[config.mk]
export PLATFORM = asap7
export DESIGN_NAME = idli_sqi_shift_m
export DESIGN_NICKNAME = d
export VERILOG_FILES = /design/src/rtl/idli_pkg.sv /design/src/rtl/idli_nib_ctr_m.sv /design/src/rtl/idli_sqi_shift_m.sv
export SDC_FILE = /design/constraint.sdc
export NUM_CORES = 1
export LEC_CHECK = 0
export ABC_AREA = 0
export BUFFER_PORTS_ARGS = -buffer_cell BUFx2_ASAP7_75t_R
export CAP_MARGIN = 10
export CORE_AREA = 2.5 2.5 15.8 9.4
export CORNER = BC
export DETAILED_ROUTE_END_ITERATION = 10
export DIE_AREA = 0 0 18.3 11.9
export PLACE_DENSITY = 0.72
export SYNTH_ARGS = -nofsm -noshare
export SYNTH_HDL_FRONTEND = slang
export SYNTH_SLANG_ARGS = --single-unit
[constraint.sdc]
# times in ps, capacitances in fF
create_clock -name i_sqr_gck -period 450 [get_ports i_sqr_gck]
set_clock_uncertainty 15 [all_clocks]
set_input_delay 45 -clock i_sqr_gck [delete_from_list [all_inputs] [get_ports i_sqr_gck]]
set_output_delay 45 -clock i_sqr_gck [all_outputs]
set_load 2 [all_outputs]
[src/rtl/idli_pkg.sv]
// Shared state encoding and default word width for the idli SQI nibble shifter.
package idli_pkg;

  localparam int IDLI_DATA_W = 16;

  typedef enum logic [1:0] {
    IDLE = 2'd0,
    TURN = 2'd1,
    RX   = 2'd2,
    TX   = 2'd3
  } sqr_state_t;

endpackage

[src/rtl/idli_nib_ctr_m.sv]
// Loadable down-counter with stall hold and zero flag; counts nibbles and turnaround cycles.
module idli_nib_ctr_m #(
  parameter int W = 2
) (
  input  logic         i_clk,
  input  logic         i_rst,
  input  logic         i_load,
  input  logic [W-1:0] i_load_val,
  input  logic         i_dec,
  output logic         o_zero
);

  logic [W-1:0] r_cnt;

  always_ff @(posedge i_clk) begin
    if (i_rst) begin
      r_cnt <= '0;
    end else if (i_load) begin
      r_cnt <= i_load_val;
    end else if (i_dec && !o_zero) begin
      r_cnt <= r_cnt - W'(1);
    end
  end

  assign o_zero = (r_cnt == '0);

endmodule

[src/rtl/idli_sqi_shift_m.sv]
// SQI nibble shifter: parallel word <-> 4-bit serial stream in either nibble order.
// Receive turnaround (TURN state) is built only when IDLI_SQI_SHIFT_TURN_EN is defined.
module idli_sqi_shift_m
  import idli_pkg::*;
#(
  parameter int  DATA_W   = IDLI_DATA_W,
  parameter int  TURN_CYC = 2,
  localparam int CNT_W    = $clog2(DATA_W/4)
) (
  input  logic              i_sqr_gck,
  input  logic              i_sqr_rst,
  input  logic              i_sqr_start,
  input  logic              i_sqr_dir,
  input  logic              i_sqr_big,
  input  logic [CNT_W-1:0]  i_sqr_len,
  input  logic [DATA_W-1:0] i_sqr_pdata,
  input  logic [3:0]        i_sqr_sio,
  input  logic              i_sqr_stall,
  output logic [3:0]        o_sqr_sio,
  output logic              o_sqr_sio_oe,
  output logic              o_sqr_ready,
  output logic              o_sqr_done,
  output logic [DATA_W-1:0] o_sqr_pdata
);

  localparam int               TURN_W  = $clog2(TURN_CYC + 1);
  localparam int               CTR_W   = (CNT_W > TURN_W) ? CNT_W : TURN_W;
  localparam logic [CNT_W-1:0] LEN_MAX = CNT_W'(DATA_W/4 - 1);

  sqr_state_t        r_state;
  sqr_state_t        w_state_nxt;
  logic              r_big;
  logic              r_done;
  logic [CNT_W-1:0]  r_len;
  logic [DATA_W-1:0] r_shift;
  logic [DATA_W-1:0] r_pdata;

  logic              w_accept;
  logic              w_adv;
  logic              w_fin;
  logic              w_ctr_load;
  logic              w_ctr_dec;
  logic              w_ctr_zero;
  logic [CTR_W-1:0]  w_ctr_val;
  logic [CNT_W+1:0]  w_tx_pad;
  logic [CNT_W+1:0]  w_rx_pad;
  logic [DATA_W-1:0] w_rx_nxt;
  logic [DATA_W-1:0] w_rx_res;

  assign w_adv    = ~i_sqr_stall;
  assign w_accept = (r_state == IDLE) && i_sqr_start;

  // Unused high nibbles, in bits: big-endian TX left-aligns, little-endian RX right-aligns.
  assign w_tx_pad = {LEN_MAX - i_sqr_len, 2'b00};
  assign w_rx_pad = {LEN_MAX - r_len, 2'b00};
  assign w_rx_nxt = r_big ? {r_shift[DATA_W-5:0], i_sqr_sio}
                          : {i_sqr_sio, r_shift[DATA_W-1:4]};
  assign w_rx_res = r_big ? w_rx_nxt : (w_rx_nxt >> w_rx_pad);

  always_comb begin
    w_state_nxt = r_state;
    w_ctr_load  = 1'b0;
    w_ctr_val   = '0;
    w_ctr_dec   = 1'b0;
    w_fin       = 1'b0;
    case (r_state)
      IDLE: begin
        if (i_sqr_start) begin
          w_ctr_load = 1'b1;
          w_ctr_val  = CTR_W'(i_sqr_len);
          if (i_sqr_dir) begin
            w_state_nxt = TX;
`ifdef IDLI_SQI_SHIFT_TURN_EN
          end else if (TURN_CYC > 0) begin
            w_state_nxt = TURN;
            w_ctr_val   = CTR_W'(TURN_CYC - 1);
`endif
          end else begin
            w_state_nxt = RX;
          end
        end
      end
      TURN: begin
`ifdef IDLI_SQI_SHIFT_TURN_EN
        if (w_adv) begin
          if (w_ctr_zero) begin
            w_state_nxt = RX;
            w_ctr_load  = 1'b1;
            w_ctr_val   = CTR_W'(r_len);
          end else begin
            w_ctr_dec = 1'b1;
          end
        end
`else
        w_state_nxt = IDLE;
`endif
      end
      RX, TX: begin
        if (w_adv) begin
          if (w_ctr_zero) begin
            w_state_nxt = IDLE;
            w_fin       = 1'b1;
          end else begin
            w_ctr_dec = 1'b1;
          end
        end
      end
      default: w_state_nxt = IDLE;
    endcase
  end

  always_ff @(posedge i_sqr_gck) begin
    if (i_sqr_rst) begin
      r_state <= IDLE;
      r_done  <= 1'b0;
      r_big   <= 1'b0;
      r_len   <= '0;
      r_shift <= '0;
      r_pdata <= '0;
    end else begin
      r_state <= w_state_nxt;
      r_done  <= w_fin;
      if (w_accept) begin
        r_big   <= i_sqr_big;
        r_len   <= i_sqr_len;
        r_shift <= i_sqr_dir ? (i_sqr_big ? (i_sqr_pdata << w_tx_pad) : i_sqr_pdata) : '0;
      end else if (w_adv && (r_state == TX)) begin
        r_shift <= r_big ? (r_shift << 4) : (r_shift >> 4);
      end else if (w_adv && (r_state == RX)) begin
        r_shift <= w_rx_nxt;
      end
      if (w_fin && (r_state == RX)) begin
        r_pdata <= w_rx_res;
      end
    end
  end

  idli_nib_ctr_m #(
    .W (CTR_W)
  ) u_nib_ctr (
    .i_clk      (i_sqr_gck),
    .i_rst      (i_sqr_rst),
    .i_load     (w_ctr_load),
    .i_load_val (w_ctr_val),
    .i_dec      (w_ctr_dec),
    .o_zero     (w_ctr_zero)
  );

  assign o_sqr_ready  = (r_state == IDLE);
  assign o_sqr_sio_oe = (r_state == TX);
  assign o_sqr_sio    = o_sqr_sio_oe ? (r_big ? r_shift[DATA_W-1 -: 4] : r_shift[3:0]) : 4'h0;
  assign o_sqr_done   = r_done;
  assign o_sqr_pdata  = r_pdata;

endmodule

==> results by group, run 1 <==
Synthesis
  – Synth cell types: 36
  – Register area share after synthesis: approximately 27%
  – Cell area after synthesis: around 44 um2
  – Most frequent cell after synthesis: INVx1
  – Avg Inst Size Synth: 0.118 um2
  – FFs w/ async S/R, synth: 0%
  – Gate Count Post-Synth: around 370
  – Synth warn: 1
  – Synth top cells by count: INVx1, DFFHQNx1, OA211x2
  – Ys flop type: DFFHQNx1
  – Yosys reg bits: 40
  – Syn_nets: 397
  – Yosys top cell area share: around 27%
  – Ranking of synthesized cells by area: DFFHQNx1, OA211x2, OA21x2
  – Most area-hungry cell type in the Yosys netlist: DFFHQNx1

Cells and area
  – Final cell count without fillers: around 450
  – Diodes inserted: 0
  – Nets: ~430
  – P&R area growth vs syn: 6.94%
  – Design area: around 47 um2
  – Final Util: 54.3%
  – # fillers: 459
  – Share of cells above drive strength 1: a little over two fifths

Power
  – Clock share of power: 22.0%
  – Comb power frac: between 30% and 40%
  – Leakage: between 20 and 30 nW
  – Peak VDD IR: between 1500 and 2000 uV
  – Sw Ratio: roughly a third
  – P_sw: between 0.1 and 0.15 mW
  – Pwr Density: around 8000 mW/mm2
  – Internal: around 0.25 mW
  – Reg power frac: between 40% and 50%
  – Post-route total power: roughly 0.37 mW

Placement
  – Setup WS pre-CTS: around 170 ps
  – I/O Buffers: 50
  – Placed Instances: ~440
  – HPWL after detailed placement: between 800 and 900 um
  – Routability-driven placement congestion ratio: between 0.5 and 0.6
  – Placed cell area: 45.8 um2

Critical path
  – Crit path max-delay cell type: DFFHQNx1
  – WS Path Type: register to primary output
  – Crit path launch type: register
  – Max incr delay on CP: 99 ps
  – Arrival @ worst endpoint: between 200 and 250 ps
  – Crit path max fanout: 27
  – Ordered cell list for the critical path: BUFx6f -> NAND2x1 -> OA211x2 -> BUFx2
  – CP Capture Type: primary output
  – Critical path required time: ~400 ps

Clocking
  – Post-CTS sizing: 0
  – CTS hold repair buffers: 0
  – CTS sink count: 40
  – Setup bufs post-CTS: 0
  – Worst-path clk slew: between 15 and 20 ps
  – Worst-Skew Late Latency: between 40 and 50 ps
  – Total CTS buffers: 5
  – H-Tree Depth: 2
  – CTS tree: done
  – Max clock buf depth: 2
  – Root Driver: BUFx4

Global routing
  – Global route overflow: 0
  – Largest net degree at the start of global routing: 32
  – First-pass GRT wire length: around 1700 um
  – GRT Overall Usage: approximately 6%
  – Number of global-route vias before repair: ~3200

Drt
  – M3 Wirelength: around 450 um
  – DRT Wirelength: between 1000 and 1500 um
  – WL per Instance: approximately 2.5 um
  – WL M4: about 180 um
  – Drt pass-1 iters: 4
  – Vias per cell: 8.14
  – Initial DRC Count: around 220
  – Via Count: about 3600
  – ANT nets after route: 0
  – M2 wire length: 428 um
  – # DRC: 0

Status
  – Status: finished clean

Floorplan
  – Top-Level Pins: around 50
  – Std-Cell Rows: 24
  – Die Wd: about 18 um
  – Total Die Area: around 220 um2
  – Chip height: 11.9 um
  – Core region area: about 86 um2
  – Starting Density: between 50% and 60%

STA
  – Max-slew violations: 0
  – Period utilization: about 66%
  – F_max: between 3 and 4 GHz
  – Worst slew pin tran: ~140 ps
  – Post-route setup slack: about 150 ps
  – Post-layout min period: 298 ps
  – Relative slew margins: 55.0%
  – TNS Setup: 0 ps
  – Hold slack final: just over 10 ps
  – RSZ-0062 raised after global routing: false
  – Final hold vios: 0
  – Final setup viols: 0

Min path
  – Worst hold path class: input pin to register

Job
  – Max_cap viols: 0
-- cell usage in the layout (no fill, tap or decap), types with 3 or more instances in the layout --
| cell | instances |
|---|---|
| AOI211x1 | 3 |
| INVx1 | 42 |
| OA21x2 | 28 |
| AND4x1 | 4 |
| OR2x2 | 8 |
| INVx2 | 4 |
| AO33x2 | 3 |
| NAND2x1 | 27 |
| OA222x2 | 3 |
| OAI22x1 | 3 |
| OAI21x1 | 9 |
| AO221x1 | 18 |
| AOI21x1 | 4 |
| BUFx2 | 50 |
| AND3x1 | 15 |
| OA211x2 | 36 |
| DFFHQNx1 | 40 |
| AO32x1 | 4 |
| BUFx4 | 5 |
| OR3x1 | 11 |
| OR4x1 | 4 |
| AO21x1 | 31 |
| AND2x2 | 19 |
| NOR2x1 | 13 |
-- layout make-up --
class                   count  area [um2]  share of cell area [%]
repair buffers             51        3.79                    8.15
multi-input cells         253        26.8                    57.6
flip-flops and latches     40        11.7                    25.1
inverters                  47        2.14                    4.61
clock buffers               7       0.744                    1.60
well taps                  48        1.40                    3.01
-- cell families (layout without fill, tap and decap cells) --
logic type             count (synthesis)  in the layout  share of synthesized area, %
AND/OR/NAND/NOR                      109            109                          23.3
AO/OA/AOI/OAI                        143            143                          37.9
buffers and inverters                 76            105                          11.6
XOR/XNOR                               1              1                         0.369
flip-flops                            40             40                          26.8
-- power by group through the flow --
stage          Clock, mW  Sequential, mW  Combinational, mW
2_1_floorplan          0           0.163              0.116
3_3_place_gp           0           0.171              0.122
3_5_place_dp           0           0.171              0.124
4_1_cts           0.0821           0.166              0.124
5_1_grt           0.0860           0.167              0.129
6_report          0.0823           0.166              0.124
-- layer usage --
| metal | vias to the layer above | global-route usage [%] |
|---|---|---|
| M1 | 1382 | - |
| M2 | 1883 | 14.6 |
| M3 | 325 | 9.98 |
| M4 | 38 | 2.98 |
| M5 | 2 | 1.30 |
| M6 | 0 | 0 |
| M7 | - | 0 |
-- worst paths after layout --
path	start	to	slack, ps	cells past startpoint
setup / recovery	r_big	o_sqr_sio[3]	152	4
hold / removal	i_sqr_rst	o_sqr_pdata[8]	10	2
setup reg to reg	r_big	o_sqr_pdata[6]	177	6
hold reg to reg	o_sqr_pdata[8]	o_sqr_pdata[8]	26	1
-- flip-flops by register name, summed over array words and instances, names as in the netlist --
register / count
r_len: 2
r_big: 1
r_state: 2
r_shift: 16
o_sqr_done: 1
o_sqr_pdata: 16
u_nib_ctr.r_cnt: 2
-- critical path, delay by kind of cell (launching register included) --
family / cells / cell delay (ps)
compound gates: 1 / 28
buf+inv: 2 / 53
flops: 1 / 99
simple gates: 1 / 9
Power figures use the tool's default switching activity.
==> run 2: changes to the inputs <==
PLACE_DENSITY = 0.75   (was 0.72)
clock period = 270 ps   (was 450 ps; I/O delays follow)
==> results by group, run 2 (synthesis gave the netlist of run 1 again) <==
Status
  – Status: finished clean

Global routing
  – First-pass GRT wire length: around 1700 um
  – GRT Overall Usage: between 5 and 6%
  – Largest net degree at the start of global routing: 21
  – Global route overflow: 0
  – Number of global-route vias before repair: between 3000 and 4000

STA
  – RSZ-0062 raised after global routing: false
  – Post-layout min period: ~240 ps
  – TNS Setup: 0 ps
  – Period utilization: between 80% and 90%
  – Final setup viols: 0
  – Relative slew margins: between 70 and 80%
  – F_max: 4.18 GHz
  – Final hold vios: 0
  – Max-slew violations: 0
  – Worst slew pin tran: 74.5 ps

Cells and area
  – Nets: 433
  – Diodes inserted: 0
  – Commonest cells after routing, fill and taps aside: BUFx2, INVx1, DFFHQNx1
  – Share of cells above drive strength 1: ~43%
  – P&R area growth vs syn: 8.48%
  – Register area: ~12 um2
  – # fillers: roughly 460
  – Area of the multi-input gates: 26.8 um2
  – Commonest non-fill, non-tap cell in the layout: BUFx2

Clocking
  – Post-CTS sizing: 0
  – CTS sink count: 40
  – Total CTS buffers: 5
  – Max clock buf depth: 2
  – Worst-path clk slew: between 15 and 20 ps
  – H-Tree Depth: 2
  – Worst-Skew Late Latency: between 40 and 50 ps
  – CTS tree: done
  – Root Driver: BUFx4

Critical path
  – WS Path Type: register to primary output
  – CP Capture Type: primary output
  – Crit path from: r_big
  – Buffers & Inverters on Critical Path: 2
  – R2R Path Start: r_state[1]
  – Crit path launch type: register
  – Arrival @ worst endpoint: about 200 ps
  – Cell count along the critical path: 4
  – Worst R2R Path Depth: 5
  – CP top delay family: flip-flops
  – Crit path max-delay cell type: DFFHQNx1
  – R2R Path End: o_sqr_pdata[5]
  – Worst Setup EP: o_sqr_sio[0]
  – Max incr delay on CP: 65 ps
  – Register-to-register setup slack: roughly 43 ps
  – Crit path max fanout: 19
  – Ordered cell list for the critical path: BUFx3 -> NAND2x1 -> OA211x2 -> BUFx2
  – Critical path required time: 228 ps

Power
  – Pwr Density: around 13000 mW/mm2
  – Peak VDD IR: between 3000 and 4000 uV
  – Leakage: just over 30 nW
  – Post-route total power: between 0.6 and 0.7 mW

Floorplan
  – Starting Density: between 50% and 60%
  – Total Die Area: around 220 um2
  – Chip height: 11.9 um
  – Core region area: approximately 86 um2
  – Die Wd: between 15 and 20 um
  – Top-Level Pins: between 50 and 60
  – Std-Cell Rows: 24

Job
  – Max_cap viols: 0

Drt
  – Initial DRC Count: 150
  – ANT nets after route: 0
  – DRT Wirelength: approximately 1100 um
  – Vias per cell: 8.13
  – WL per Instance: 2.40 um
  – Via Count: around 3700
  – Drt pass-1 iters: 4
  – # DRC: 0

Placement
  – I/O Buffers: 50
  – HPWL after detailed placement: ~870 um
  – Routability-driven placement congestion ratio: 0.600

Min path
  – Worst hold path class: input pin to register
run 2: changes by cell type in the layout (fill, tap and decap cells not counted), sizes merged:
| cell | previous run | this run |
|---|---|---|
| BUF | 58 | 65 |
run 2: worst min-delay path by stage:
stage | startpoint | endpoint | slack (ps) | cells after the start
6_report | i_sqr_sio[1] | o_sqr_pdata[1] | 1 | 3
4_1_cts | i_sqr_sio[1] | o_sqr_pdata[1] | 1 | 3
3_3_place_gp | o_sqr_pdata[8] | o_sqr_pdata[8] | 26 | 1
5_1_grt | i_sqr_sio[1] | o_sqr_pdata[1] | 1 | 3
3_5_place_dp | o_sqr_pdata[8] | o_sqr_pdata[8] | 26 | 1
2_1_floorplan | i_sqr_rst | o_sqr_pdata[5] | 19 | 2
run 2: layout make-up:
| cell class | instances | share of cell area (%) |
|---|---|---|
| multi-input combinational | 253 | 56.8 |
| tap | 48 | 2.96 |
| sequential | 40 | 24.7 |
| timing repair buffer | 58 | 9.30 |
| clock buffer | 7 | 1.73 |
| inverter | 47 | 4.54 |
run 2: routing by layer:
metal	up-vias	track usage, %	wire length (um)
M7	-	0	0
M6	0	0	0
M5	0	1.36	33
M4	29	2.80	173
M3	296	10.0	444
M2	1964	14.4	438
M1	1396	-	-
run 2: metrics by stage:
stage | cells | instance area [um2] | hold slack [ps] | setup slack (ps) | utilization [%]
global route | 453 | 47.2 | 1.30 | 24.5 | 55.1
CTS | 453 | 47.2 | 1.35 | 31.8 | 55.1
finish | 453 | 47.2 | 1.43 | 30.7 | 55.1
floorplan | 369 | 43.5 | 18.8 | 76.1 | -
detailed placement | 445 | 46.3 | 26.1 | 47.3 | 54.0
global placement | 445 | 46.3 | 25.6 | 51.2 | 54.0
run 2: power breakdown:
part | total [mW] | internal (mW) | switching, mW
logic | 0.217 | 0.106 | 0.111
clock network | 0.146 | 0.0741 | 0.0721
registers | 0.271 | 0.249 | 0.0215
total | 0.634 | 0.429 | 0.205
run 2: worst reg2reg max path, stage by stage (launching register included):
cell	delay (ps)
DFFHQNx1	68
NOR2x2	31
AND4x2	35
OA211x2	41
AO221x1	23
INVx2	6
run 2: timing repair:
| action | CTS | global route |
|---|---|---|
| setup buffers | 0 | 0 |
| endpoints found under the hold margin | 9 | 0 |
| hold buffers | 1 | 0 |
==> run 3: changes to the inputs <==
PLACE_DENSITY = 0.72   (was 0.75)
clock period = 260 ps   (was 270 ps; I/O delays follow)
==> results by group, run 3 (synthesis gave the netlist of run 1 again) <==
Floorplan
  – Die Wd: ~18 um
  – Std-Cell Rows: 24
  – Core region area: between 80 and 90 um2
  – Total Die Area: 218 um2
  – Top-Level Pins: between 50 and 60
  – Chip height: ~12 um
  – Starting Density: 50.8%

Drt
  – Drt pass-1 iters: 4
  – # DRC: 0
  – DRT Wirelength: approximately 1100 um
  – Via Count: around 3600
  – ANT nets after route: 0
  – WL per Instance: approximately 2.4 um
  – Initial DRC Count: between 200 and 250
  – Vias per cell: about 8.1

Critical path
  – WS Path Type: register to primary output
  – Max incr delay on CP: between 60 and 70 ps
  – Buffers & Inverters on Critical Path: 1
  – Critical path required time: about 220 ps
  – CP Capture Type: primary output
  – Ordered cell list for the critical path: NOR2x1 -> OA211x2 -> BUFx2
  – Crit path max fanout: 10
  – Arrival @ worst endpoint: 200 ps
  – R2R Path Start: r_state[1]
  – Crit path max-delay cell type: DFFHQNx1
  – Register-to-register setup slack: between 30 and 40 ps
  – Crit path launch type: register
  – R2R Path End: o_sqr_pdata[6]
  – CP top delay family: flip-flops
  – Worst R2R Path Depth: 5

Global routing
  – Number of global-route vias before repair: 3227
  – Global route overflow: 0
  – Largest net degree at the start of global routing: 27
  – First-pass GRT wire length: roughly 1700 um
  – GRT Overall Usage: under 10%

Min path
  – Worst hold path class: input pin to register
  – Hold depth: 3
  – WHS Endpoint: o_sqr_pdata[1]
  – Worst hold start: i_sqr_sio[1]

Clocking
  – Root Driver: BUFx4
  – Worst-path clk slew: between 15 and 20 ps
  – H-Tree Depth: 2
  – CTS tree: done
  – CTS sink count: 40
  – Max clock buf depth: 2
  – Total CTS buffers: 5
  – Worst-Skew Late Latency: 42 ps
  – Post-CTS sizing: 0

Placement
  – HPWL after detailed placement: roughly 900 um
  – Setup WS pre-CTS: 37.2 ps
  – I/O Buffers: 50
  – Routability-driven placement congestion ratio: about 0.60

Power
  – Internal: 0.433 mW
  – Reg power frac: between 40% and 50%
  – Leakage: ~30 nW
  – Sw Ratio: around a third
  – Clock share of power: 21.7%
  – P_sw: 0.214 mW
  – Comb power frac: between 30% and 40%
  – Peak VDD IR: 3760 uV
  – Pwr Density: 13700 mW/mm2

STA
  – Final setup viols: 0
  – Worst slew pin tran: roughly 75 ps
  – Max-slew violations: 0
  – Final hold vios: 0
  – TNS Setup: 0 ps
  – Post-layout min period: 241 ps
  – F_max: approximately 4.2 GHz
  – Relative slew margins: 76.6%
  – Post-route setup slack: ~19 ps
  – RSZ-0062 raised after global routing: false
  – Period utilization: between 90 and 100%

Status
  – Status: finished clean

Cells and area
  – P&R area growth vs syn: 8.11%
  – Nets: 431
  – Commonest cells after routing, fill and taps aside: BUFx2, INVx1, DFFHQNx1
  – Diodes inserted: 0
  – # fillers: roughly 470
  – Commonest non-fill, non-tap cell in the layout: BUFx2
  – Share of cells above drive strength 1: 43.3%

Job
  – Max_cap viols: 0
## run 3: worst max path at each step
| stage | cells past startpoint | start | slack [ps] | endpoint |
|---|---|---|---|---|
| after CTS | 3 | r_state[1] | 21 | o_sqr_sio[0] |
| after global routing | 3 | r_state[1] | 15 | o_sqr_sio[0] |
| after floorplan | 5 | r_big | 67 | o_sqr_sio[0] |
| after global placement | 5 | r_state[1] | 42 | r_shift[2] |
| final | 3 | r_state[1] | 19 | o_sqr_sio[0] |
| after detailed placement | 5 | r_state[1] | 37 | o_sqr_pdata[5] |
## run 3: power groups by stage
stage | clock, mW | sequential, mW | combinational (mW)
after floorplan | 0 | 0.282 | 0.202
after CTS | 0.142 | 0.281 | 0.224
final | 0.141 | 0.281 | 0.225
after global routing | 0.148 | 0.282 | 0.234
after global placement | 0 | 0.289 | 0.221
after detailed placement | 0 | 0.289 | 0.223
## run 3: cell type report
type | count | area (um2) | area share (%)
Multi-Input combinational cell | 253 | 26.8 | 57.0
Sequential cell | 40 | 11.7 | 24.8
Timing Repair Buffer | 56 | 4.27 | 9.08
Inverter | 47 | 2.14 | 4.56
Tap cell | 48 | 1.40 | 2.97
Clock buffer | 8 | 0.773 | 1.64
## run 3: worst reg2reg max path, stage delays in order (launching register included)
cell      delay (ps)
DFFHQNx1          68
NOR2x2            31
AND4x2            37
OA211x2           36
AO221x1           23
INVx2              6
## run 3: what timing repair did
action,4_1_cts,5_1_grt
setup buffers,0,0
hold buffers,1,0
endpoints found under the hold margin,9,0
## run 3: metrics by stage
| stage | instance area [um2] | power [mW] | cells | hold slack, ps | utilization, % |
|---|---|---|---|---|---|
| CTS | 47.0 | 0.647 | 452 | 0.647 | 54.9 |
| global route | 47.0 | 0.665 | 452 | 0.228 | 54.9 |
| global placement | 46.2 | 0.510 | 443 | 25.3 | 53.9 |
| finish | 47.0 | 0.647 | 452 | 0.680 | 54.9 |
| floorplan | 43.5 | 0.484 | 369 | 17.8 | - |
| detailed placement | 46.2 | 0.512 | 443 | 26.7 | 53.9 |
## run 3: routing by layer
layer	track usage, %	wire length (um)
M4	3.35	205
M6	0	0
M7	0	0
M3	10.5	449
M2	14.2	411
M5	1.50	37
